<file path="config.mk">
export PLATFORM = asap7
export DESIGN_NAME = rst_req_wdog
export DESIGN_NICKNAME = d
export VERILOG_FILES = /design/src/rtl/rst_req_wdog.sv
export SDC_FILE = /design/constraint.sdc
export NUM_CORES = 1
export LEC_CHECK = 0
export ABC_AREA = 1
export BUFFER_PORTS_ARGS = -buffer_cell BUFx2_ASAP7_75t_R
export CAP_MARGIN = 20
export CELL_PAD_IN_SITES_DETAIL_PLACEMENT = 1
export CELL_PAD_IN_SITES_GLOBAL_PLACEMENT = 1
export CORE_ASPECT_RATIO = 0.6
export CORE_MARGIN = 1.2
export CORE_UTILIZATION = 38
export CORNER = TC
export CTS_BUF_LIST = BUFx8_ASAP7_75t_R
export CTS_CLUSTER_SIZE = 16
export DETAILED_ROUTE_END_ITERATION = 8
export PLACE_DENSITY = 0.74
export RECOVER_POWER = 100
export SYNTH_ARGS = -nofsm -noshare
export SYNTH_HDL_FRONTEND = slang
export SYNTH_SLANG_ARGS = --single-unit
export TNS_END_PERCENT = 1
</file>
<file path="constraint.sdc">
# times in ps, capacitances in fF
create_clock -name clk_100 -period 280 [get_ports clk_100]
set_input_delay 14 -clock clk_100 [delete_from_list [all_inputs] [get_ports clk_100]]
set_output_delay 14 -clock clk_100 [all_outputs]
set_load 2 [all_outputs]
</file>
<file path="src/rtl/rst_req_wdog.sv">
// Frame-activity watchdog driving the active-low reset request.
// Define RST_REQ_WDOG_STATS_EN to add the saturating total_to counter.
module rst_req_wdog #(
  parameter int TIMEOUT   = 3000000,
  parameter int HOLD      = 200,
  parameter int MAX_RETRY = 3
) (
  input  logic        clk_100,
  input  logic        rst_n,
  input  logic        wd_en,
  input  logic        vsync,
  input  logic        kick,
  output logic        rst_req_n,
  output logic        timeout,
  output logic        fault,
  output logic [2:0]  wd_state,
`ifdef RST_REQ_WDOG_STATS_EN
  output logic [15:0] total_to,
`endif
  output logic [3:0]  retry_cnt
);

  localparam int CMAX = (HOLD > TIMEOUT) ? HOLD : TIMEOUT;
  localparam int CW   = $clog2(CMAX);

  localparam logic [CW-1:0] TO_LAST = CW'(TIMEOUT - 1);
  localparam logic [CW-1:0] HD_LAST = CW'(HOLD - 1);
  localparam logic [3:0]    RT_LAST = 4'(MAX_RETRY - 1);

  typedef enum logic [2:0] {
    S_IDLE  = 3'd0,
    S_ARMED = 3'd1,
    S_HOLD  = 3'd2,
    S_LOCK  = 3'd3
  } state_t;

  state_t        state_q, state_d;
  logic [CW-1:0] cnt_q, cnt_d;
  logic [3:0]    retry_d;
  logic          req_d, to_d, fault_d;
  logic          vsync_d;
  logic          act;

  assign act = (vsync & ~vsync_d) | kick;

  always_comb begin
    state_d = state_q;
    cnt_d   = cnt_q;
    retry_d = retry_cnt;
    req_d   = 1'b1;
    to_d    = 1'b0;
    case (state_q)
      S_IDLE: begin
        cnt_d = '0;
        if (act) state_d = S_ARMED;
      end
      S_ARMED: begin
        if (act) begin
          cnt_d   = '0;
          retry_d = '0;
        end else if (cnt_q == TO_LAST) begin
          to_d  = 1'b1;
          cnt_d = '0;
          if (retry_cnt == RT_LAST) begin
            state_d = S_LOCK;
          end else begin
            retry_d = retry_cnt + 4'd1;
            state_d = S_HOLD;
          end
        end else begin
          cnt_d = cnt_q + 1'b1;
        end
      end
      S_HOLD: begin
        req_d = 1'b0;
        // counter only advances once the request is actually low
        if (!rst_req_n) begin
          if (cnt_q == HD_LAST) begin
            req_d   = 1'b1;
            cnt_d   = '0;
            state_d = S_ARMED;
          end else begin
            cnt_d = cnt_q + 1'b1;
          end
        end
      end
      S_LOCK: ;
      default: state_d = S_IDLE;
    endcase
    if (!wd_en) begin
      state_d = S_IDLE;
      cnt_d   = '0;
      retry_d = '0;
      req_d   = 1'b1;
      to_d    = 1'b0;
    end
    fault_d = (state_d == S_LOCK);
  end

  always_ff @(posedge clk_100 or negedge rst_n) begin
    if (!rst_n) begin
      state_q   <= S_IDLE;
      cnt_q     <= '0;
      retry_cnt <= '0;
      rst_req_n <= 1'b1;
      timeout   <= 1'b0;
      fault     <= 1'b0;
      vsync_d   <= 1'b0;
    end else begin
      state_q   <= state_d;
      cnt_q     <= cnt_d;
      retry_cnt <= retry_d;
      rst_req_n <= req_d;
      timeout   <= to_d;
      fault     <= fault_d;
      vsync_d   <= vsync;
    end
  end

  assign wd_state = state_q;

`ifdef RST_REQ_WDOG_STATS_EN
  always_ff @(posedge clk_100 or negedge rst_n) begin
    if (!rst_n) begin
      total_to <= '0;
    end else if (to_d && (total_to != 16'hFFFF)) begin
      total_to <= total_to + 16'd1;
    end
  end
`endif

endmodule

</file>
==> impl_metrics.ini, run 1 <==
[floorplan]
start_util = 0.404
core-area_sq_um = 86.4
ios = 15
rows = 26
dieArea_sq_um = 145
die_y_microns = 9.83
die_w_microns = 14.8

[clocking]
cts_tree = done
clkTransAtPathRegs_ps = 16
cts_root_buffer = BUFx8
clockBufferDepth = 2
clock_sinks = 32
clkLatencyLatePin_ps = 48
numCtsBuffers = 5
h-tree-depth = 2

[place]
globalplace.congestion = 0.564
io_buffers = 13
place_hpwl_microns = 626
place_ws_ps = -9.66

[route]
routedWlPerCell_microns = 1.87
route.vias.total = 2591
dr.pass1.iters = 2
initialDrtViolationCount = 31
vias_per_cell = 6.07
ant_nets = 0
drc_errors = 0
wl_microns = 797

[setup_path]
startpoint_type = flop
cp-end-kind = flop
cp.arrival_ps = 314
path_max_fanout = 7
crit_top_cell = NOR2x1
cp_slowest_cell = DFFASRHQNx1
cpPeakStageDelay_ps = 64
crit_chain = BUFx3 > NOR2x1 > NAND2x1 > NOR2x1 > NAND3x1 > AOI21x1 > NAND2x2 > BUFx6f > AND3x1
worstSetupPathType = reg -> reg
worst-path-buf-inv = 2
cp.required_ps = 310
reg2reg_slack_ps = -4
path_delay_family = simple AND/OR/NAND/NOR gates

[sta]
rsz0062_at_grt = true
slew_viol_final = 0
timing.final.ws_setup_ps = -3.67
finalHoldViolations = 0
worstMarginPinSlew_ps = 90.5
max_freq_mhz = 3530
skew_ps = 2.44
hold_ws_ps = 2.68
relSlewSlack = 0.717
final-setup-viol-count = 6
finalCritPeriodShare = 1.01
period_minus_slack_ps = 284

[finish]
num_antenna_cells = 0
nNetsFinal = 379
area_delta_synth_final_pct = 29.3
drive_gt1_frac = 0.381

[power]
switchingPower_uw = 73.9
p_seq_frac = 0.346
ir_drop_uv = 2110
p_sw_frac = 0.329
p_comb_frac = 0.116
intPower_uw = 150
powerDensity_mw_per_mm2 = 4970
leakagePower_uw = 0.0413
pwr-share-clk = 0.538

[logic_synthesis]
synth_seq_area_share = 0.347
synthArstFlopShare = 1.00
ys_warn_count = 1
netlist_area_sq_um = 34.9
synth_compound_area_frac = 0.108
synthTopCellsByArea = DFFASRHQNx1 35%, NAND2x1 9.3%, NOR2x1 8.3%
yosys-top-cells-count = 37 x NAND2x1, 36 x INVx1, 33 x NOR2x1, 32 x DFFASRHQNx1
yosys.area_share.simple = 0.456
synth_top_area_frac = 0.347
yosysTopAreaCell = DFFASRHQNx1
synth-seq-cells = 32
synthXorXnorAreaFrac = 0.00919
synth-main-ff-cell = DFFASRHQNx1
synth_comb_area_leader = simple AND/OR/NAND/NOR gates
synthDistinctLibCells = 34
avgSynthCellArea_sq_um = 0.132
syn_inst = 264
yosysMostFrequentCell = NAND2x1
synth_fa_ha_area_frac = 0

[global_route]
grt_overflow_total = 0
grt_pass1_wl_microns = 1240
grt_use_total = 0.0687
grt_max_degree = 20
grt_pass1_vias = 2448

[job]
maxCapViolCount = 0

[min_path]
hold_path_class = in -> async

[outcome]
status = finished with violations
violations = negative setup slack
## cell families (layout without fill, tap and decap cells)
kind of cell | after synthesis | after routing
flip-flops | 32 | 32
AO/OA/AOI/OAI | 33 | 33
other | 2 | 33
XOR/XNOR | 2 | 2
buffers and inverters | 50 | 130
AND/OR/NAND/NOR | 145 | 145
## cells in the final DEF (no fill, tap or decap)
master / count
NAND3x2: 1
AND3x2: 2
AND3x4: 7
NOR2x1: 32
OR4x1: 1
INVx2: 9
NOR3x1: 6
INVx3: 2
NAND2x2: 5
TIEHIx1: 32
BUFx8: 5
NOR3x2: 2
BUFx3: 55
AO21x1: 2
INVx4: 2
XOR2x2: 2
INVx1: 35
OR2x2: 2
AOI21x1: 15
BUFx6f: 2
TIELOx1: 1
OAI21x1: 14
AND2x4: 1
NOR2x2: 8
NAND3x1: 9
OR3x1: 4
BUFx2: 20
NAND2x1: 36
DFFASRHQNx1: 32
OA21x2: 2
AND3x1: 9
AND2x2: 15
OR2x4: 1
AND4x1: 4
## sequential cells by signal, indices dropped and copies added, names as in the netlist
register / cells
timeout: 1
rst_req_n: 1
fault: 1
vsync_d: 1
retry_cnt: 4
cnt_q: 22
wd_state: 2
## metrics by stage
step                      utilization  std cells  setup TNS, ps  area, sq um  total power, uW
after floorplan                     -        295           -365         36.3             94.1
after global placement          0.491        403          -21.3         42.4              103
after detailed placement        0.491        403          -52.3         42.4              104
after CTS                       0.514        420          -15.1         44.4              225
after global routing            0.522        427           -180         45.1              233
final                           0.522        427          -10.2         45.1              224
## worst register-to-register path: cells and delay by family, from the launching register on
family / cells / stage delay [ps]
simple gates: 6 / 132
buf+inv: 2 / 53
compound gates: 1 / 17
flops: 1 / 64
## layout make-up
class                      count  area (sq um)
clock buffer                   5         0.875
clock inverter                 3         0.219
fill                         627          41.3
inverter                      45          2.16
multi-input combinational    180          20.2
sequential                    32          12.1
tap                           52          1.52
tie                           33          1.44
timing repair buffer          77          6.56
## power by group through the flow
stage / registers (uW) / clock network (uW) / logic (uW)
global placement: 79.6 / 0 / 23.7
global route: 77.7 / 128 / 27.9
CTS: 77.7 / 122 / 25.2
floorplan: 80.0 / 0 / 14.1
detailed placement: 79.7 / 0 / 23.9
finish: 77.7 / 121 / 26.1
## what timing repair did
action	4_1_cts	5_1_grt
resized for setup	4	4
pin swaps	12	11
setup endpoints to repair	17	21
setup buffers	5	6
hold endpoints to repair	14	0
cloned	0	1
hold buffers	4	0
## worst paths after layout
| path | startpoint | endpoint | cells past startpoint |
|---|---|---|---|
| worst max-delay path | cnt_q[7]$_DFFE_PN0P_ | cnt_q[1]$_DFFE_PN0P_ | 9 |
| worst min-delay path | rst_n | cnt_q[4]$_DFFE_PN0P_ | 3 |
| worst max register to register | cnt_q[7]$_DFFE_PN0P_ | cnt_q[1]$_DFFE_PN0P_ | 9 |
| worst min register to register | retry_cnt[1]$_DFFE_PN0P_ | retry_cnt[1]$_DFFE_PN0P_ | 1 |
| max in group asynchronous | rst_n | rst_req_n$_DFF_PN1_ | 3 |
| min in group clk_100 | vsync | vsync_d$_DFF_PN0_ | 3 |
## metal layers
layer	global-route usage	wire length, microns
M7	0	0
M6	0	0
M5	0.0120	13
M4	0.0207	69
M3	0.118	353
M2	0.185	360
Note: power is estimated with default switching activity, not from simulation.
==> inputs of run 2 (changes only) <==
Settings changed: SETUP_SLACK_MARGIN set to 5.0.
==> impl_metrics.ini, run 2 (synthesis gave the netlist of run 1 again) <==
[global_route]
grt_pass1_wl_microns = 1250
grt_use_total = 0.0694
grt_overflow_total = 0
grt_pass1_vias = 2450
grt_max_degree = 20

[sta]
finalCritPeriodShare = 1.00
rsz0062_at_grt = true
final-setup-viol-count = 2
worstMarginPinSlew_ps = 88.8
period_minus_slack_ps = 281
skew_ps = 2.30
slew_viol_final = 0
finalHoldViolations = 0
timing.final.ws_setup_ps = -1.32
relSlewSlack = 0.723
max_freq_mhz = 3550

[clocking]
cts_root_buffer = BUFx8
clkTransAtPathRegs_ps = 15
clock_sinks = 32
clkLatencyLatePin_ps = 48
h-tree-depth = 2
clockBufferDepth = 2
numCtsBuffers = 5
cts_tree = done

[outcome]
violations = negative setup slack
status = finished with violations

[setup_path]
cp_slowest_cell = DFFASRHQNx1
r2r_end = cnt_q[1]$_DFFE_PN0P_
cp.arrival_ps = 312
crit_chain = NOR2x1 > NAND2x1 > NOR2x1 > NAND3x1 > AOI21x1 > NAND2x2 > BUFx6f > AND3x1
worstSetupPathType = reg -> reg
cpPeakStageDelay_ps = 79
cp-end-kind = flop
cp.required_ps = 310
startpoint_type = flop
crit_start = cnt_q[10]$_DFFE_PN0P_
path_max_fanout = 7
crit_end = cnt_q[1]$_DFFE_PN0P_
crit_top_cell = NOR2x1
reg2reg_slack_ps = -1
r2r_start = cnt_q[10]$_DFFE_PN0P_
reg2reg_depth = 8

[power]
p_comb_frac = 0.114
ir_drop_uv = 2060
p_seq_frac = 0.349
switchingPower_uw = 72.5
powerDensity_mw_per_mm2 = 4950
p_sw_frac = 0.326
intPower_uw = 150
leakagePower_uw = 0.0409
pwr-share-clk = 0.537

[place]
place_hpwl_microns = 626
globalplace.congestion = 0.564
place_ws_ps = -9.66
dp.cells = 403
io_buffers = 13

[finish]
nNetsFinal = 378
largest_reg_flops = 22
final_cell_mix = 53 x BUFx3, 36 x NAND2x1, 35 x INVx1
num_antenna_cells = 0
area_delta_synth_final_pct = 28.8
stdcell_count = 426
drive_gt1_frac = 0.377
largest-register = cnt_q
fillers = 637
final_common_cell = BUFx3

[floorplan]
start_util = 0.404
ios = 15
core-area_sq_um = 86.4
dieArea_sq_um = 145
rows = 26
die_y_microns = 9.83
die_w_microns = 14.8

[route]
drc_errors = 0
initialDrtViolationCount = 19
vias_per_cell = 5.95
ant_nets = 0
dr.pass1.iters = 3
route.vias.total = 2533
routedWlPerCell_microns = 1.81
wl_microns = 770

[min_path]
hold_path_class = in -> async

[job]
maxCapViolCount = 0
run 2: cell count changes in the layout (fill, tap and decap cells not counted), sizes merged:
cell,before,now
BUF,82,81
run 2: area by class of cell:
| cell class | instances | area [sq um] | area share |
|---|---|---|---|
| clock buffer | 5 | 0.875 | 0.0194 |
| clock inverter | 3 | 0.219 | 0.00486 |
| inverter | 45 | 2.16 | 0.0480 |
| multi-input combinational | 180 | 20.2 | 0.449 |
| sequential | 32 | 12.1 | 0.270 |
| tap | 52 | 1.52 | 0.0337 |
| tie | 33 | 1.44 | 0.0321 |
| timing repair buffer | 76 | 6.46 | 0.144 |
run 2: how the worst min path moves through the flow:
stage          start              endpoint  slack [ps]  cells past startpoint
3_3_place_gp   vsync     vsync_d$_DFF_PN0_          22                      1
4_1_cts        rst_n  cnt_q[7]$_DFFE_PN0P_         0.3                      3
3_5_place_dp   vsync     vsync_d$_DFF_PN0_          22                      1
2_1_floorplan  rst_n   rst_req_n$_DFF_PN1_         -13                      0
5_1_grt        rst_n  cnt_q[4]$_DFFE_PN0P_           3                      3
6_report       rst_n  cnt_q[4]$_DFFE_PN0P_           2                      3
run 2: stage by stage:
| stage | util | TNS, ps | power [uW] | hold WS (ps) | instance area, sq um |
|---|---|---|---|---|---|
| final | 0.520 | -2.41 | 223 | 2.49 | 45.0 |
| after global routing | 0.520 | -150 | 232 | 3.33 | 45.0 |
| after CTS | 0.517 | 0 | 225 | 0.291 | 44.7 |
| after detailed placement | 0.491 | -52.3 | 104 | 22.4 | 42.4 |
| after global placement | 0.491 | -21.3 | 103 | 22.2 | 42.4 |
| after floorplan | - | -365 | 94.1 | -12.7 | 36.3 |
run 2: what timing repair did:
action | 4_1_cts | 5_1_grt
cloned | 1 | 0
resized for setup | 6 | 1
hold buffers | 4 | 0
setup endpoints to repair | 20 | 22
hold endpoints to repair | 14 | 0
pin swaps | 7 | 13
setup buffers | 7 | 3
run 2: routing by layer:
layer | part of all wire | wire, microns | vias to the layer above | GRT usage
M6 | 0 | 0 | 0 | 0
M7 | 0 | 0 | - | 0
M2 | 0.45 | 350 | 1389 | 0.186
M4 | 0.095 | 73 | 17 | 0.0207
M1 | - | - | 1004 | -
M5 | 0.017 | 13 | 0 | 0.0120
M3 | 0.43 | 332 | 123 | 0.121
run 2: worst max-delay path, delay by kind of cell, from the launching register on:
| family | cells | cell delay [ps] |
|---|---|---|
| AOI/OAI and AO/OA | 1 | 18 |
| and+or+nand+nor | 6 | 135 |
| DFF | 1 | 79 |
| buffers and inverters | 1 | 27 |
run 2: power by group through the flow:
stage	clock network, uW	logic [uW]	registers (uW)
2_1_floorplan	0	14.1	80.0
3_3_place_gp	0	23.7	79.6
3_5_place_dp	0	23.9	79.7
4_1_cts	122	25.4	77.7
5_1_grt	127	27.2	77.7
6_report	120	25.4	77.7
==> inputs of run 3 (changes only) <==
Settings changed: CORE_ASPECT_RATIO 0.6 to unset, GPL_TIMING_DRIVEN set to 0.
==> impl_metrics.ini, run 3 (synthesis gave the netlist of run 1 again) <==
[route]
drc_errors = 0
route.vias.total = 2296
vias_per_cell = 5.73
wl_m2_microns = 272
wl_m4_microns = 32
dr.pass1.iters = 2
m3_length_microns = 332
routedWlPerCell_microns = 1.61
wl_microns = 645
ant_nets = 0
initialDrtViolationCount = 15

[setup_path]
startpoint_type = flop
worstSetupPathType = reg -> reg
path_max_fanout = 8
cp.required_ps = 311
cp-end-kind = flop
cp.arrival_ps = 334

[finish]
largest-register = cnt_q
final_cell_mix = 35 x INVx1, 35 x NAND2x1, 32 x DFFASRHQNx1, 32 x TIEHIx1, 31 x NOR2x1
nNetsFinal = 338
area_delta_synth_final_pct = 20.6
num_antenna_cells = 0
largest_reg_flops = 22
drive_gt1_frac = 0.306

[power]
powerDensity_mw_per_mm2 = 4980
switchingPower_uw = 64.6
leakagePower_uw = 0.0341
p_sw_frac = 0.308
pwr-share-clk = 0.523
p_comb_frac = 0.104
intPower_uw = 145
ir_drop_uv = 2120
power_uw = 210
p_seq_frac = 0.373

[clocking]
clock_sinks = 32
clkLatencyLatePin_ps = 47
clkTransAtPathRegs_ps = 14
clockBufferDepth = 2
cts_root_buffer = BUFx8
cts_tree = done
h-tree-depth = 2
numCtsBuffers = 5

[sta]
max_freq_mhz = 3290
skew_ps = 2.78
finalCritPeriodShare = 1.08
worstMarginPinSlew_ps = 148
relSlewSlack = 0.536
rsz0062_at_grt = true
finalHoldViolations = 0
timing.final.ws_setup_ps = -23.6
period_minus_slack_ps = 304
final-setup-viol-count = 20
slew_viol_final = 0

[outcome]
status = finished with violations
violations = negative setup slack

[min_path]
hold_path_class = in -> reg

[global_route]
grt_max_degree = 33
grt_use_total = 0.0568
grt_pass1_wl_microns = 1090
grt_overflow_total = 0
grt_pass1_vias = 2274

[floorplan]
rows = 34
core-area_sq_um = 87.2
die_w_microns = 12.0
start_util = 0.400
ios = 15
dieArea_sq_um = 144
die_y_microns = 12.0

[place]
place_ws_ps = -57.2
io_buffers = 13
place_hpwl_microns = 482
globalplace.congestion = 0.531

[job]
maxCapViolCount = 0
-- run 3: power by group through the flow --
| stage | Sequential (uW) | Clock, uW | Combinational (uW) |
|---|---|---|---|
| after global routing | 78.3 | 117 | 23.4 |
| final | 78.3 | 110 | 21.8 |
| after CTS | 78.3 | 112 | 21.8 |
| after floorplan | 80.0 | 0 | 14.1 |
| after global placement | 80.1 | 0 | 19.8 |
| after detailed placement | 80.1 | 0 | 19.9 |
-- run 3: per-stage QoR --
stage,utilization,cell area (sq um),hold slack (ps),setup TNS [ps],cells
floorplan,-,36.3,-12.7,-365,295
global placement,0.449,39.2,22.1,-982,376
detailed placement,0.449,39.2,22.3,-1031,376
CTS,0.474,41.3,5.40,-376,394
global route,0.483,42.1,5.79,-522,401
finish,0.483,42.1,6.03,-288,401
-- run 3: repair_timing --
item                                    CTS  global route
hold buffers                              3             0
setup buffers                             8             7
endpoints found under the setup margin   26            26
gates resized for setup                   4             4
pin swaps                                 5             8
hold endpoints to repair                 32             0
-- run 3: layout make-up --
type,instances,area (sq um)
multi-input combinational,180,20.3
buffer,5,0.569
timing repair buffer,31,2.55
tie,33,1.44
clock inverter,2,0.102
fill,596,45.1
clock buffer,5,0.875
sequential,32,12.1
inverter,45,2.17
tap,68,1.98
-- run 3: final timing paths --
| path | to | slack (ps) | from | depth (start not counted) |
|---|---|---|---|---|
| max in group asynchronous | rst_req_n$_DFF_PN1_ | 206 | rst_n | 2 |
| max | cnt_q[11]$_DFFE_PN0P_ | -24 | wd_state[1]$_DFF_PN0_ | 8 |
| max reg2reg | cnt_q[11]$_DFFE_PN0P_ | -24 | wd_state[1]$_DFF_PN0_ | 8 |
| min | vsync_d$_DFF_PN0_ | 6 | vsync | 3 |
| min reg2reg | retry_cnt[1]$_DFFE_PN0P_ | 67 | retry_cnt[1]$_DFFE_PN0P_ | 1 |
| min in group asynchronous | retry_cnt[2]$_DFFE_PN0P_ | 8 | rst_n | 2 |
-- run 3: layer usage --
metal | GRT usage | vias up | share of wire
M6 | 0 | 0 | 0
M2 | 0.130 | 1303 | 0.42
M5 | 0.0106 | 0 | 0.012
M4 | 0.0141 | 9 | 0.050
M7 | 0 | - | 0
M1 | - | 925 | -
M3 | 0.119 | 59 | 0.51
-- run 3: critical path, stage by stage (launching register included) --
cell and delay [ps]:
DFFASRHQNx1 75, BUFx3 32, NOR2x2 11, OAI21x1 34, NAND3x2 52, BUFx3 31, INVx2 7, NAND2x1 13
AND3x4 29
